==> config.mk <==
export PLATFORM = ihp-sg13g2
export DESIGN_NAME = udp_rx_chksum_output_ctrl
export DESIGN_NICKNAME = d
export VERILOG_FILES = /design/src/rtl/packet_struct_pkg.sv /design/src/rtl/udp_rx_chksum_output_ctrl.sv
export SDC_FILE = /design/constraint.sdc
export NUM_CORES = 1
export LEC_CHECK = 0
export BUFFER_PORTS_ARGS = -buffer_cell sg13g2_buf_2
export CELL_PAD_IN_SITES_DETAIL_PLACEMENT = 1
export CELL_PAD_IN_SITES_GLOBAL_PLACEMENT = 2
export CORE_ASPECT_RATIO = 0.6
export CORE_MARGIN = 20
export CORE_UTILIZATION = 29
export DETAILED_ROUTE_END_ITERATION = 6
export PLACE_DENSITY_LB_ADDON = 0.1
export REMOVE_ABC_BUFFERS = 1
export SYNTH_ARGS = -nofsm -noshare
export SYNTH_HDL_FRONTEND = slang
export SYNTH_SLANG_ARGS = --single-unit
==> constraint.sdc <==
create_clock -name clk -period 10.59 [get_ports clk]
set_clock_uncertainty 0.05 [all_clocks]
set_input_delay 2.118 -clock clk [delete_from_list [all_inputs] [get_ports clk]]
set_output_delay 2.118 -clock clk [all_outputs]
set_load 0.01 [all_outputs]
==> src/rtl/packet_struct_pkg.sv <==
// Shared packet-level widths and header layouts for the UDP receive path.
package packet_struct_pkg;

  localparam int unsigned IP_ADDR_W               = 32;
  localparam int unsigned TOT_LEN_W               = 16;
  localparam int unsigned PKT_TIMESTAMP_W         = 64;
  localparam int unsigned MAC_INTERFACE_W         = 256;
  // Wide enough to hold a full-line pad count (0..32).
  localparam int unsigned MAC_PADBYTES_W          = 6;
  localparam int unsigned CHKSUM_PSEUDO_HDR_BYTES = 12;
  localparam int unsigned UDP_HDR_BYTES           = 8;

  // IPv4 pseudo header as prepended by the checksum engine, MSB first on the line.
  typedef struct packed {
    logic [IP_ADDR_W-1:0] src_ip;
    logic [IP_ADDR_W-1:0] dst_ip;
    logic [7:0]           zeros;
    logic [7:0]           protocol;
    logic [TOT_LEN_W-1:0] udp_len;
  } chksum_pseudo_hdr;

  typedef struct packed {
    logic [PKT_TIMESTAMP_W-1:0] timestamp;
  } tracker_stats_struct;

endpackage

==> src/rtl/udp_rx_chksum_output_ctrl.sv <==
// Strips the 12 B pseudo header off the checksum-engine stream, realigns the
// datagram onto line boundaries and pairs the final line with the checksum verdict.
module udp_rx_chksum_output_ctrl
  import packet_struct_pkg::*;
#(
  parameter int unsigned DATA_WIDTH = 256,
  parameter int unsigned USER_WIDTH = PKT_TIMESTAMP_W
) (
  input  logic                       clk,
  input  logic                       rst,
  input  logic                       resp_tval,
  input  logic [DATA_WIDTH-1:0]      resp_tdata,
  input  logic [DATA_WIDTH/8-1:0]    resp_tkeep,
  input  logic [USER_WIDTH-1:0]      resp_tuser,
  input  logic                       resp_tlast,
  output logic                       resp_trdy,
  input  logic                       resp_csum_val,
  input  logic [15:0]                resp_csum,
  output logic                       resp_csum_rdy,
  output logic                       chksum_dst_rx_hdr_val,
  output logic [IP_ADDR_W-1:0]       chksum_dst_rx_src_ip,
  output logic [IP_ADDR_W-1:0]       chksum_dst_rx_dst_ip,
  output logic [TOT_LEN_W-1:0]       chksum_dst_rx_udp_len,
  output tracker_stats_struct        chksum_dst_rx_timestamp,
  input  logic                       dst_chksum_rx_hdr_rdy,
  output logic                       chksum_dst_rx_data_val,
  output logic [MAC_INTERFACE_W-1:0] chksum_dst_rx_data,
  output logic                       chksum_dst_rx_last,
  output logic [MAC_PADBYTES_W-1:0]  chksum_dst_rx_padbytes,
  output logic                       chksum_dst_rx_chksum_ok,
  input  logic                       dst_chksum_rx_data_rdy
);

  localparam int unsigned KeepW     = DATA_WIDTH / 8;
  localparam int unsigned HdrBits   = $bits(chksum_pseudo_hdr);
  localparam int unsigned CarryBits = DATA_WIDTH - HdrBits;
  // UDP checksum is the last 16 bits of the UDP header, which starts right after the pseudo header.
  localparam int unsigned CsumLsb   = CarryBits - UDP_HDR_BYTES * 8;
  localparam int unsigned CntW      = $clog2(KeepW + 1);
  localparam logic [CntW-1:0] HdrCnt  = CntW'(CHKSUM_PSEUDO_HDR_BYTES);
  localparam logic [CntW-1:0] LineCnt = CntW'(KeepW);

  localparam logic [1:0] StFirst = 2'd0;
  localparam logic [1:0] StBody  = 2'd1;
  localparam logic [1:0] StTail  = 2'd2;

  logic [1:0]           state_q, state_d;
  logic [CarryBits-1:0] carry_q, carry_d;
  logic [15:0]          csum_q, csum_d;
  logic [15:0]          field_q, field_d;
  logic [CntW-1:0]      valid_q, valid_d;
  logic                 have_q, have_d;

  logic [CntW-1:0]       keep_cnt, tail_cnt, pad;
  logic                  short_last, gate_ok, last_hs;
  logic                  hdr_val, data_val, trdy, last;
  logic [DATA_WIDTH-1:0] out_data;

  // Count valid bytes on the current input beat.
  always_comb begin
    keep_cnt = '0;
    for (int unsigned i = 0; i < KeepW; i++) begin
      keep_cnt = keep_cnt + CntW'(resp_tkeep[i]);
    end
  end

  assign short_last = resp_tlast && (keep_cnt <= HdrCnt);
  // Bytes of the new carry that belong to the datagram; clamped for malformed short beats.
  assign tail_cnt   = (keep_cnt > HdrCnt) ? keep_cnt - HdrCnt : '0;

  // Realignment FSM, output formation and checksum-result bookkeeping.
  always_comb begin
    state_d  = state_q;
    carry_d  = carry_q;
    csum_d   = csum_q;
    field_d  = field_q;
    valid_d  = valid_q;
    have_d   = have_q;
    hdr_val  = 1'b0;
    data_val = 1'b0;
    trdy     = 1'b0;
    last     = 1'b0;
    pad      = '0;
    last_hs  = 1'b0;
    gate_ok  = 1'b0;
    out_data = {carry_q, resp_tdata[DATA_WIDTH-1 -: HdrBits]};

    unique case (state_q)
      StFirst: begin
        hdr_val = resp_tval;
        trdy    = dst_chksum_rx_hdr_rdy;
        if (resp_tval && dst_chksum_rx_hdr_rdy) begin
          carry_d = resp_tdata[CarryBits-1:0];
          field_d = resp_tdata[CsumLsb +: 16];
          if (resp_tlast) begin
            valid_d = tail_cnt;
            state_d = StTail;
          end else begin
            state_d = StBody;
          end
        end
      end
      StBody: begin
        // A beat that closes the packet must wait for the checksum verdict.
        gate_ok  = !short_last || have_q;
        data_val = resp_tval && gate_ok;
        trdy     = dst_chksum_rx_data_rdy && gate_ok;
        if (short_last) begin
          last = 1'b1;
          pad  = HdrCnt - keep_cnt;
        end
        if (data_val && dst_chksum_rx_data_rdy) begin
          if (short_last) begin
            last_hs = 1'b1;
            state_d = StFirst;
          end else begin
            carry_d = resp_tdata[CarryBits-1:0];
            if (resp_tlast) begin
              valid_d = tail_cnt;
              state_d = StTail;
            end
          end
        end
      end
      StTail: begin
        out_data = {carry_q, {HdrBits{1'b0}}};
        data_val = have_q;
        last     = 1'b1;
        pad      = LineCnt - valid_q;
        if (have_q && dst_chksum_rx_data_rdy) begin
          last_hs = 1'b1;
          state_d = StFirst;
        end
      end
      default: state_d = StFirst;
    endcase

    if (resp_csum_val && !have_q) begin
      have_d = 1'b1;
      csum_d = resp_csum;
    end else if (last_hs) begin
      have_d = 1'b0;
    end
  end

  // State and datapath registers; reset drops any in-flight packet and pending result.
  always_ff @(posedge clk or negedge rst) begin
    if (!rst) begin
      state_q <= StFirst;
      carry_q <= '0;
      csum_q  <= '0;
      field_q <= '0;
      valid_q <= '0;
      have_q  <= 1'b0;
    end else begin
      state_q <= state_d;
      carry_q <= carry_d;
      csum_q  <= csum_d;
      field_q <= field_d;
      valid_q <= valid_d;
      have_q  <= have_d;
    end
  end

  // Handshake outputs are forced low while reset is held.
  assign resp_trdy              = trdy && rst;
  assign resp_csum_rdy          = !have_q && rst;
  assign chksum_dst_rx_hdr_val  = hdr_val && rst;
  assign chksum_dst_rx_data_val = data_val && rst;

  assign chksum_dst_rx_src_ip    = resp_tdata[DATA_WIDTH-1 -: IP_ADDR_W];
  assign chksum_dst_rx_dst_ip    = resp_tdata[DATA_WIDTH-1-IP_ADDR_W -: IP_ADDR_W];
  assign chksum_dst_rx_udp_len   = resp_tdata[CarryBits +: TOT_LEN_W];
  assign chksum_dst_rx_timestamp = tracker_stats_struct'(PKT_TIMESTAMP_W'(resp_tuser));

  assign chksum_dst_rx_data       = MAC_INTERFACE_W'(out_data);
  assign chksum_dst_rx_last       = last;
  assign chksum_dst_rx_padbytes   = MAC_PADBYTES_W'(pad);
  assign chksum_dst_rx_chksum_ok  = (csum_q == 16'hFFFF) || (field_q == 16'h0000);

endmodule

==> flow_summary.ini, run 1 <==
[run_status]
outcome = complete, but fails checks
violations = max-fanout violations

[timing]
fmax_mhz = 128
min_period_ps = 7820
report.final.slew_viol_count = 0
worst_pin_slew_ps = 490
rsz0062_at_grt = false
setup_viol = 0
fin_setup_tns_ps = 0
drv_fanout = 1
timing.final.ws_setup_ps = 2770
hold_violations = 0
timing.final.crit_share_pct = 73.9
slew_headroom_pct = 80.4

[detailed_routing]
first_iter_violations = 391
drt_wl_total_um = 79500
vias = 10300
postRouteAntennaNets = 0
via_per_inst = 6.00
firstDrtPassIters = 4
metal4WireLength_um = 948
route.layer.metal2.wl_um = 39500
wl_per_cell_um = 46.4
wl_metal3_um = 35600
drc = 0

[setup_path]
rrSetupSlack_ps = 7600
worst_path_largest_cell_delay_ps = 440
crit_arrival_ps = 5650
worstPathMaxFanout = 8
regToRegStartpoint = state_q[0]
crit_path_frequent_cell = xnor2_1
rr_endpoint = carry_q[136]
cp-end-kind = primary output
required_ps = 8420
cp_slowest_cell = a221oi_1
path_cells = buf_2 > xnor2_1 > xor2_1 > xnor2_1 > xnor2_1 > buf_1 > xnor2_1 > buf_1 > xnor2_1 > o21ai_1 > nand2_1 > nor3_1 > or3_1 > nand3_1 > a221oi_1 > a21oi_1 > buf_2
worstSetupPathType = in -> out
startpoint_type = input pin
r2r_cells = 11

[floorplan]
top_level_ports = 787
chipHeight_um = 247
rows = 53
start_util_pct = 29.9
core_area_um2 = 68900
fp.dieW_um = 384
die-area_um2 = 94800
n_tap_cell = 0

[clock_tree]
h-tree-depth = 5
clock_sinks = 200
clkTransAtPathRegs_ps = 20
clk_latency_ps = 290
numCtsBuffers = 49
cts_tree = done
cts_buffer_depth = 3
cts_setup_buffers = 0
cts_hold_buffers = 0
cts_root_buf = buf_16
cts-resized-gates = 0

[finish]
final_common_cell = buf_2
layout_common_cells = buf_2, mux2_1, dfrbpq_1
n_antenna_cell = 0
layout-drive-gt1-share_pct = 41.5
syn2layout_area_growth_pct = 32.8
nFillCells = 4707
fin_nets = 2082
fin_util_pct = 39.8
seq_area_um2 = 9800
multi_input_area_um2 = 8680

[synthesis]
synth_area_leaders = dfrbpq_1, mux2_1, buf_1
syn_area_per_cell_um2 = 18.4
seq_area_frac_synth_pct = 47.5
synthCells = 1124
netlist.area_leader.share_pct = 47.5
syn_area_um2 = 20600
synth_seq_cells = 200
synth.largest_area_cell = dfrbpq_1
ys.warnings.count = 1
synth_cell_types = 33

[hold_path]
hold_end = carry_q[100]
hp-class = reg -> reg
hp-start = carry_q[100]
hold_depth = 1

[placed_design]
place_ws_ps = 2790
port_buffers = 658
hpwl_um = 69100
gp_congestion = 0.732

[power_and_ir_drop]
leakage_uw = 2.68
ir_worst_vdd_v = 0.00154
power_density_nw_per_um2 = 150

[grt]
track_usage_pct = 10.5
antenna_found_initial = 0
grt_first_pass_wirelength_um = 108000
gr-total-overflow = 0
grt_max_degree = 17
first_global_vias = 11700

[job]
maxCapViolCount = 0
## cell type report
type                       count  share of cell area [%]
sequential                   200                    35.7
multi-input combinational    698                    31.6
timing repair buffer         746                    24.1
clock buffer                  49                    8.11
inverter                      12                   0.238
clock inverter                 8                   0.159
## flip-flops by register name, summed over array words and instances (netlist names)
register	count
valid_q	5
carry_q	160
have_q	1
field_q	16
csum_q	16
state_q	2
## routing by layer
metal | share of wire [%] | global-route usage (%)
Metal5 | 4.2 | 1.67
Metal2 | 50 | 23.5
Metal3 | 45 | 17.3
Metal4 | 1.2 | 0.0976
## stage by stage
step                hold slack [ps]  cells  power [uW]  cell area [um2]
floorplan                       249    910        2720            18500
global route                    273   1713        4320            27400
global placement                258   1656        3160            25100
detailed placement              259   1656        3170            25100
finish                          263   1713        4110            27400
CTS                             268   1713        4150            27400
## report_power, final
part | switching, uW | internal, uW | total [uW]
logic | 754 | 726 | 1480
registers | 124 | 1550 | 1670
clock network | 282 | 673 | 957
total | 1160 | 2950 | 4110
## worst max path at each step
stage / slack, ps / from / depth (start not counted) / end
finish: 2770 / resp_tkeep[7] / 17 / resp_trdy
global route: 2370 / resp_tkeep[7] / 17 / chksum_dst_rx_data_val
CTS: 2760 / resp_tkeep[7] / 17 / resp_trdy
detailed placement: 2790 / resp_tkeep[7] / 17 / resp_trdy
global placement: 2970 / resp_tkeep[7] / 17 / chksum_dst_rx_data_val
floorplan: 410 / resp_tkeep[7] / 14 / carry_q[0]
## synth_stat cells (all sizes together)
| master | number |
|---|---|
| nand3 | 23 |
| and2 | 111 |
| xnor2 | 45 |
| and3 | 4 |
| inv | 12 |
| a22oi | 14 |
| nand2 | 47 |
| a21oi | 30 |
| a21o | 17 |
| nand4 | 17 |
| nor2 | 41 |
| dfrbpq | 200 |
| a221oi | 7 |
| and4 | 9 |
| buf | 214 |
| nand2b | 14 |
| nor4 | 11 |
| nor3 | 15 |
| or2 | 8 |
| nand3b | 5 |
| mux2 | 206 |
| or3 | 4 |
| xor2 | 11 |
| nor2b | 13 |
| or4 | 6 |
| o21ai | 40 |
## critical path: cells and delay by family
kind,cells,cell delay [ps]
buffers and inverters,4,630
AOI/OAI and AO/OA,3,860
and+or+nand+nor,4,720
xor gates and xnor gates,6,1340
## logic make-up (layout without fill, tap and decap cells)
logic type	count (synthesis)	after routing	share of synthesized area, %
xor gates and xnor gates	56	56	3.94
buffers and inverters	226	815	10.5
AOI/OAI and AO/OA	108	108	5.40
and+or+nand+nor	328	328	14.6
DFF	200	200	47.5
muxes	206	206	18.1
Note: power is estimated with default switching activity, not from simulation.
==> run 2: changes to the inputs <==
--- a/config.mk
+++ b/config.mk
@@ -10,7 +10,7 @@
 export CELL_PAD_IN_SITES_GLOBAL_PLACEMENT = 2
 export CORE_ASPECT_RATIO = 0.6
 export CORE_MARGIN = 20
-export CORE_UTILIZATION = 29
+export CORE_UTILIZATION = 27
 export DETAILED_ROUTE_END_ITERATION = 6
 export PLACE_DENSITY_LB_ADDON = 0.1
 export REMOVE_ABC_BUFFERS = 1
==> constraint.sdc (replaced) <==
create_clock -name clk -period 8 [get_ports clk]
set_clock_uncertainty 0.05 [all_clocks]
set_input_delay 1.6 -clock clk [delete_from_list [all_inputs] [get_ports clk]]
set_output_delay 1.6 -clock clk [all_outputs]
set_load 0.01 [all_outputs]
==> run 2 against run 1 <==
  * Utilization is 2.8 points lower
  * Clock power is 32% higher
  * Register-to-register slack worse by 2100 ps
  * First-iteration DRC count is 7.7% lower
  * The flow still finishes with violations (max-fanout violations)
  * Critical path depth is 1 lower
==> flow_summary.ini, run 2 (synthesis results as in run 1) <==
[clock_tree]
cts_tree = done
cts_buffer_depth = 3
clk_latency_ps = 280
clkTransAtPathRegs_ps = 20
numCtsBuffers = 49
clock_sinks = 200
h-tree-depth = 5
cts_hold_buffers = 0
cts_root_buf = buf_16
cts-resized-gates = 0
cts_setup_buffers = 0

[finish]
fin_nets = 2083
layout-drive-gt1-share_pct = 41.5
n_antenna_cell = 0
instances_no_fill = 1714
design_area_um2 = 27400
fin_util_pct = 37.0
reg_top3 = carry_q: 160 flops, csum_q: 16 flops, field_q: 16 flops
layout_common_cells = buf_2, mux2_1, dfrbpq_1
nFillCells = 5173
final_common_cell = buf_2
largest_reg_flops = 160
regMostFlops = carry_q
syn2layout_area_growth_pct = 32.8

[detailed_routing]
via_per_inst = 5.96
postRouteAntennaNets = 0
route.layer.metal2.wl_um = 39800
vias = 10200
drt_wl_total_um = 81600
drc = 0
metal4WireLength_um = 741
wl_per_cell_um = 47.6
firstDrtPassIters = 4
wl_metal3_um = 37200
first_iter_violations = 361

[floorplan]
n_tap_cell = 0
fp.dieW_um = 397
top_level_ports = 787
core_area_um2 = 74100
rows = 55
start_util_pct = 27.8
chipHeight_um = 254
die-area_um2 = 101000

[timing]
worst_pin_slew_ps = 576
min_period_ps = 6570
report.final.slew_viol_count = 0
fmax_mhz = 152
timing.final.crit_share_pct = 82.1
slew_headroom_pct = 77.0
rsz0062_at_grt = false
hold_slack_ps = 263
hold_violations = 0
drv_fanout = 1
setup_viol = 0

[setup_path]
cp_slowest_cell = a221oi_1
worstSetupPathType = in -> out
crit_path_frequent_cell = xnor2_1
crit_family = XOR/XNOR gates
worst_path_largest_cell_delay_ps = 450
path_cells = buf_2 > xnor2_1 > xor2_1 > xnor2_1 > xnor2_1 > xnor2_1 > buf_1 > xnor2_1 > o21ai_1 > nand2_1 > nor3_1 > or3_1 > nand3_1 > a221oi_1 > a21oi_1 > buf_2
crit_buf_inv = 3
startpoint_type = input pin
worstPathMaxFanout = 8
cp-end-kind = primary output
required_ps = 6350
crit_arrival_ps = 4920

[placed_design]
gp_congestion = 0.729
port_buffers = 658
hpwl_um = 71300
dpl.cell_count = 1657
placed_area_um2 = 25200

[hold_path]
hp-class = reg -> reg

[grt]
antenna_found_initial = 0
grt_max_degree = 17
grt_first_pass_wirelength_um = 110000
gr-total-overflow = 0
track_usage_pct = 10.2
first_global_vias = 11600

[power_and_ir_drop]
power_density_nw_per_um2 = 198
leakage_uw = 2.99
ir_worst_vdd_v = 0.00264
finalPower_uw = 5440

[run_status]
violations = max-fanout violations
outcome = complete, but fails checks

[job]
maxCapViolCount = 0
-- run 2: changes by cell type in the layout (fill, tap and decap cells not counted), sizes merged --
cell  delta
buf      +1
-- run 2: cell type report --
type | instances | area, um2 | area share (%)
Timing Repair Buffer | 747 | 6620 | 24.1
Clock inverter | 8 | 43.5 | 0.159
Inverter | 12 | 65.3 | 0.238
Clock buffer | 49 | 2220 | 8.11
Sequential cell | 200 | 9800 | 35.7
Multi-Input combinational cell | 698 | 8680 | 31.6
-- run 2: per-stage QoR --
| step | setup TNS (ps) | worst slack (ps) |
|---|---|---|
| after global routing | 0 | 1030 |
| after global placement | 0 | 1500 |
| after detailed placement | 0 | 1430 |
| final | 0 | 1430 |
| after CTS | 0 | 1400 |
| after floorplan | -266140 | -1660 |
-- run 2: final timing paths --
| path | slack (ps) | to | startpoint | cells past startpoint |
|---|---|---|---|---|
| max in group asynchronous | 4310 | carry_q[56] | rst | 10 |
| worst min register to register | 260 | carry_q[64] | carry_q[64] | 1 |
| worst max-delay path | 1430 | resp_trdy | resp_tkeep[7] | 16 |
| worst min-delay path | 260 | carry_q[64] | carry_q[64] | 1 |
| worst max register to register | 5530 | carry_q[35] | state_q[0] | 10 |
| min in group asynchronous | 1790 | carry_q[52] | rst | 2 |
-- run 2: report_power, final --
part	internal, uW	total, uW	switching (uW)
Clock	890	1260	367
Sequential	2050	2210	165
Combinational	962	1970	1010
-- run 2: per-layer routing --
| layer | share of wire [%] | up-vias | global-route usage (%) |
|---|---|---|---|
| Metal1 | - | 5029 | - |
| Metal2 | 49 | 4998 | 21.9 |
| Metal3 | 46 | 123 | 17.2 |
| Metal4 | 0.91 | 62 | 0.109 |
| Metal5 | 4.7 | - | 1.65 |
==> run 3: changes to the inputs <==
==> constraint.sdc (replaced) <==
create_clock -name clk -period 6.15 [get_ports clk]
set_clock_uncertainty 0.05 [all_clocks]
set_input_delay 1.23 -clock clk [delete_from_list [all_inputs] [get_ports clk]]
set_output_delay 1.23 -clock clk [all_outputs]
set_load 0.01 [all_outputs]
==> run 3 against run 2 <==
  * The run still ends with max-fanout violations unresolved
  * Worst setup slack worse by 840 ps
  * Non-clock buffer count grew 7
  * Register-to-register slack got worse by 1600 ps
  * Critical path depth is the same
  * Sequential cell count is the same
  * Sequential power increased by 30%
  * Count of clock-buffer cells in the layout unchanged
  * Largest power group unchanged
==> flow_summary.ini, run 3 (synthesis results as in run 1) <==
[finish]
fin_nets = 2090
syn2layout_area_growth_pct = 33.2
largest_reg_flops = 160
n_antenna_cell = 0
fin_util_pct = 37.1
instances_no_fill = 1721
regMostFlops = carry_q
nFillCells = 5176
reg_top3 = carry_q: 160 flops, csum_q: 16 flops, field_q: 16 flops
layout-drive-gt1-share_pct = 42.0
final_common_cell = buf_2
layout_common_cells = buf_2, mux2_1, dfrbpq_1

[clock_tree]
cts_tree = done
cts-resized-gates = 0
cts_buffer_depth = 3
clk_latency_ps = 280
cts_hold_buffers = 0
clock_sinks = 200
h-tree-depth = 5
clkTransAtPathRegs_ps = 20
numCtsBuffers = 49
cts_setup_buffers = 0
cts_root_buf = buf_16

[timing]
setup_viol = 0
drv_fanout = 1
rsz0062_at_grt = false
slew_headroom_pct = 67.5
report.final.slew_viol_count = 0
hold_slack_ps = 263
worst_pin_slew_ps = 815
timing.final.ws_setup_ps = 595
hold_violations = 0
fmax_mhz = 180
timing.final.crit_share_pct = 90.3
min_period_ps = 5550

[floorplan]
fp.dieW_um = 397
core_area_um2 = 74100
n_tap_cell = 0
rows = 55
top_level_ports = 787
start_util_pct = 27.8
chipHeight_um = 254
die-area_um2 = 101000

[setup_path]
crit_family = XOR/XNOR gates
cp_slowest_cell = a221oi_1
worstPathMaxFanout = 8
rrSetupSlack_ps = 3910
required_ps = 4870
regToRegStartpoint = state_q[0]
rr_endpoint = carry_q[21]
worst_path_largest_cell_delay_ps = 420
worstSetupPathType = in -> out
cp-end-kind = primary output
path_cells = buf_2 > xor2_1 > xnor2_1 > xnor2_1 > xnor2_1 > buf_1 > nor2_2 > a221oi_1 > nand4_1 > xor2_1 > mux2_1 > or3_1 > and4_1 > a221oi_1 > a21oi_1 > buf_2
r2r_cells = 9
crit_arrival_ps = 4270
crit_buf_inv = 3
crit_path_frequent_cell = xnor2_1
startpoint_type = input pin

[power_and_ir_drop]
p_clk_share_pct = 23.1
power_switching_uw = 2010
p_seq_share_pct = 40.5
power_density_nw_per_um2 = 258
finalPower_uw = 7100
swShare_pct = 28.3
ir_worst_vdd_v = 0.00310
p_int_uw = 5080
comb_power_share_pct = 36.3
leakage_uw = 2.98

[run_status]
outcome = complete, but fails checks
violations = max-fanout violations

[detailed_routing]
postRouteAntennaNets = 0
firstDrtPassIters = 4
drt_wl_total_um = 82500
vias = 10200
via_per_inst = 5.95
first_iter_violations = 378
drc = 0
wl_per_cell_um = 48.0

[grt]
grt_first_pass_wirelength_um = 110000
gr-total-overflow = 0
first_global_vias = 11600
grt_max_degree = 17
antenna_found_initial = 0
track_usage_pct = 10.3

[hold_path]
hold_end = carry_q[8]
hp-class = reg -> reg
hold_depth = 1
hp-start = carry_q[8]

[placed_design]
hpwl_um = 72000
dpl.cell_count = 1664
gp_congestion = 0.726
port_buffers = 658
place_ws_ps = 603

[job]
maxCapViolCount = 0
[run 3: power by group through the flow]
stage	Combinational [uW]	Clock, uW	Sequential, uW
after floorplan	1720	0	2960
after global placement	2640	0	2880
after detailed placement	2600	0	2890
after CTS	2620	1670	2890
after global routing	2800	1730	2940
final	2580	1640	2880
[run 3: worst max-delay path by stage]
| stage | slack [ps] | to | depth (start not counted) | from |
|---|---|---|---|---|
| after floorplan | -3140 | carry_q[0] | 14 | resp_tkeep[7] |
| after global placement | 610 | resp_trdy | 16 | resp_tkeep[0] |
| after detailed placement | 600 | resp_trdy | 16 | resp_tkeep[0] |
| after CTS | 580 | resp_trdy | 16 | resp_tkeep[0] |
| after global routing | 270 | resp_trdy | 16 | resp_tkeep[0] |
| final | 600 | resp_trdy | 16 | resp_tkeep[0] |
[run 3: final cells by class]
cell class                      instances  area, um2  area share [%]
Clock buffer                           49       2220            8.08
Clock inverter                          8       43.5           0.158
Inverter                               12       65.3           0.238
Multi-Input combinational cell        698       8680            31.6
Sequential cell                       200       9800            35.6
Timing Repair Buffer                  754       6690            24.3
[run 3: metrics by stage]
stage | setup TNS (ps) | cell area (um2)
floorplan | -502940 | 18500
global placement | 0 | 25200
detailed placement | 0 | 25200
CTS | 0 | 27500
global route | 0 | 27500
finish | 0 | 27500
[run 3: metal layers]
metal	part of all wire [%]	wire (um)	track usage [%]
Metal5	4.3	3510	1.62
Metal2	48	39900	21.9
Metal3	47	38400	17.7
Metal4	0.88	725	0.109
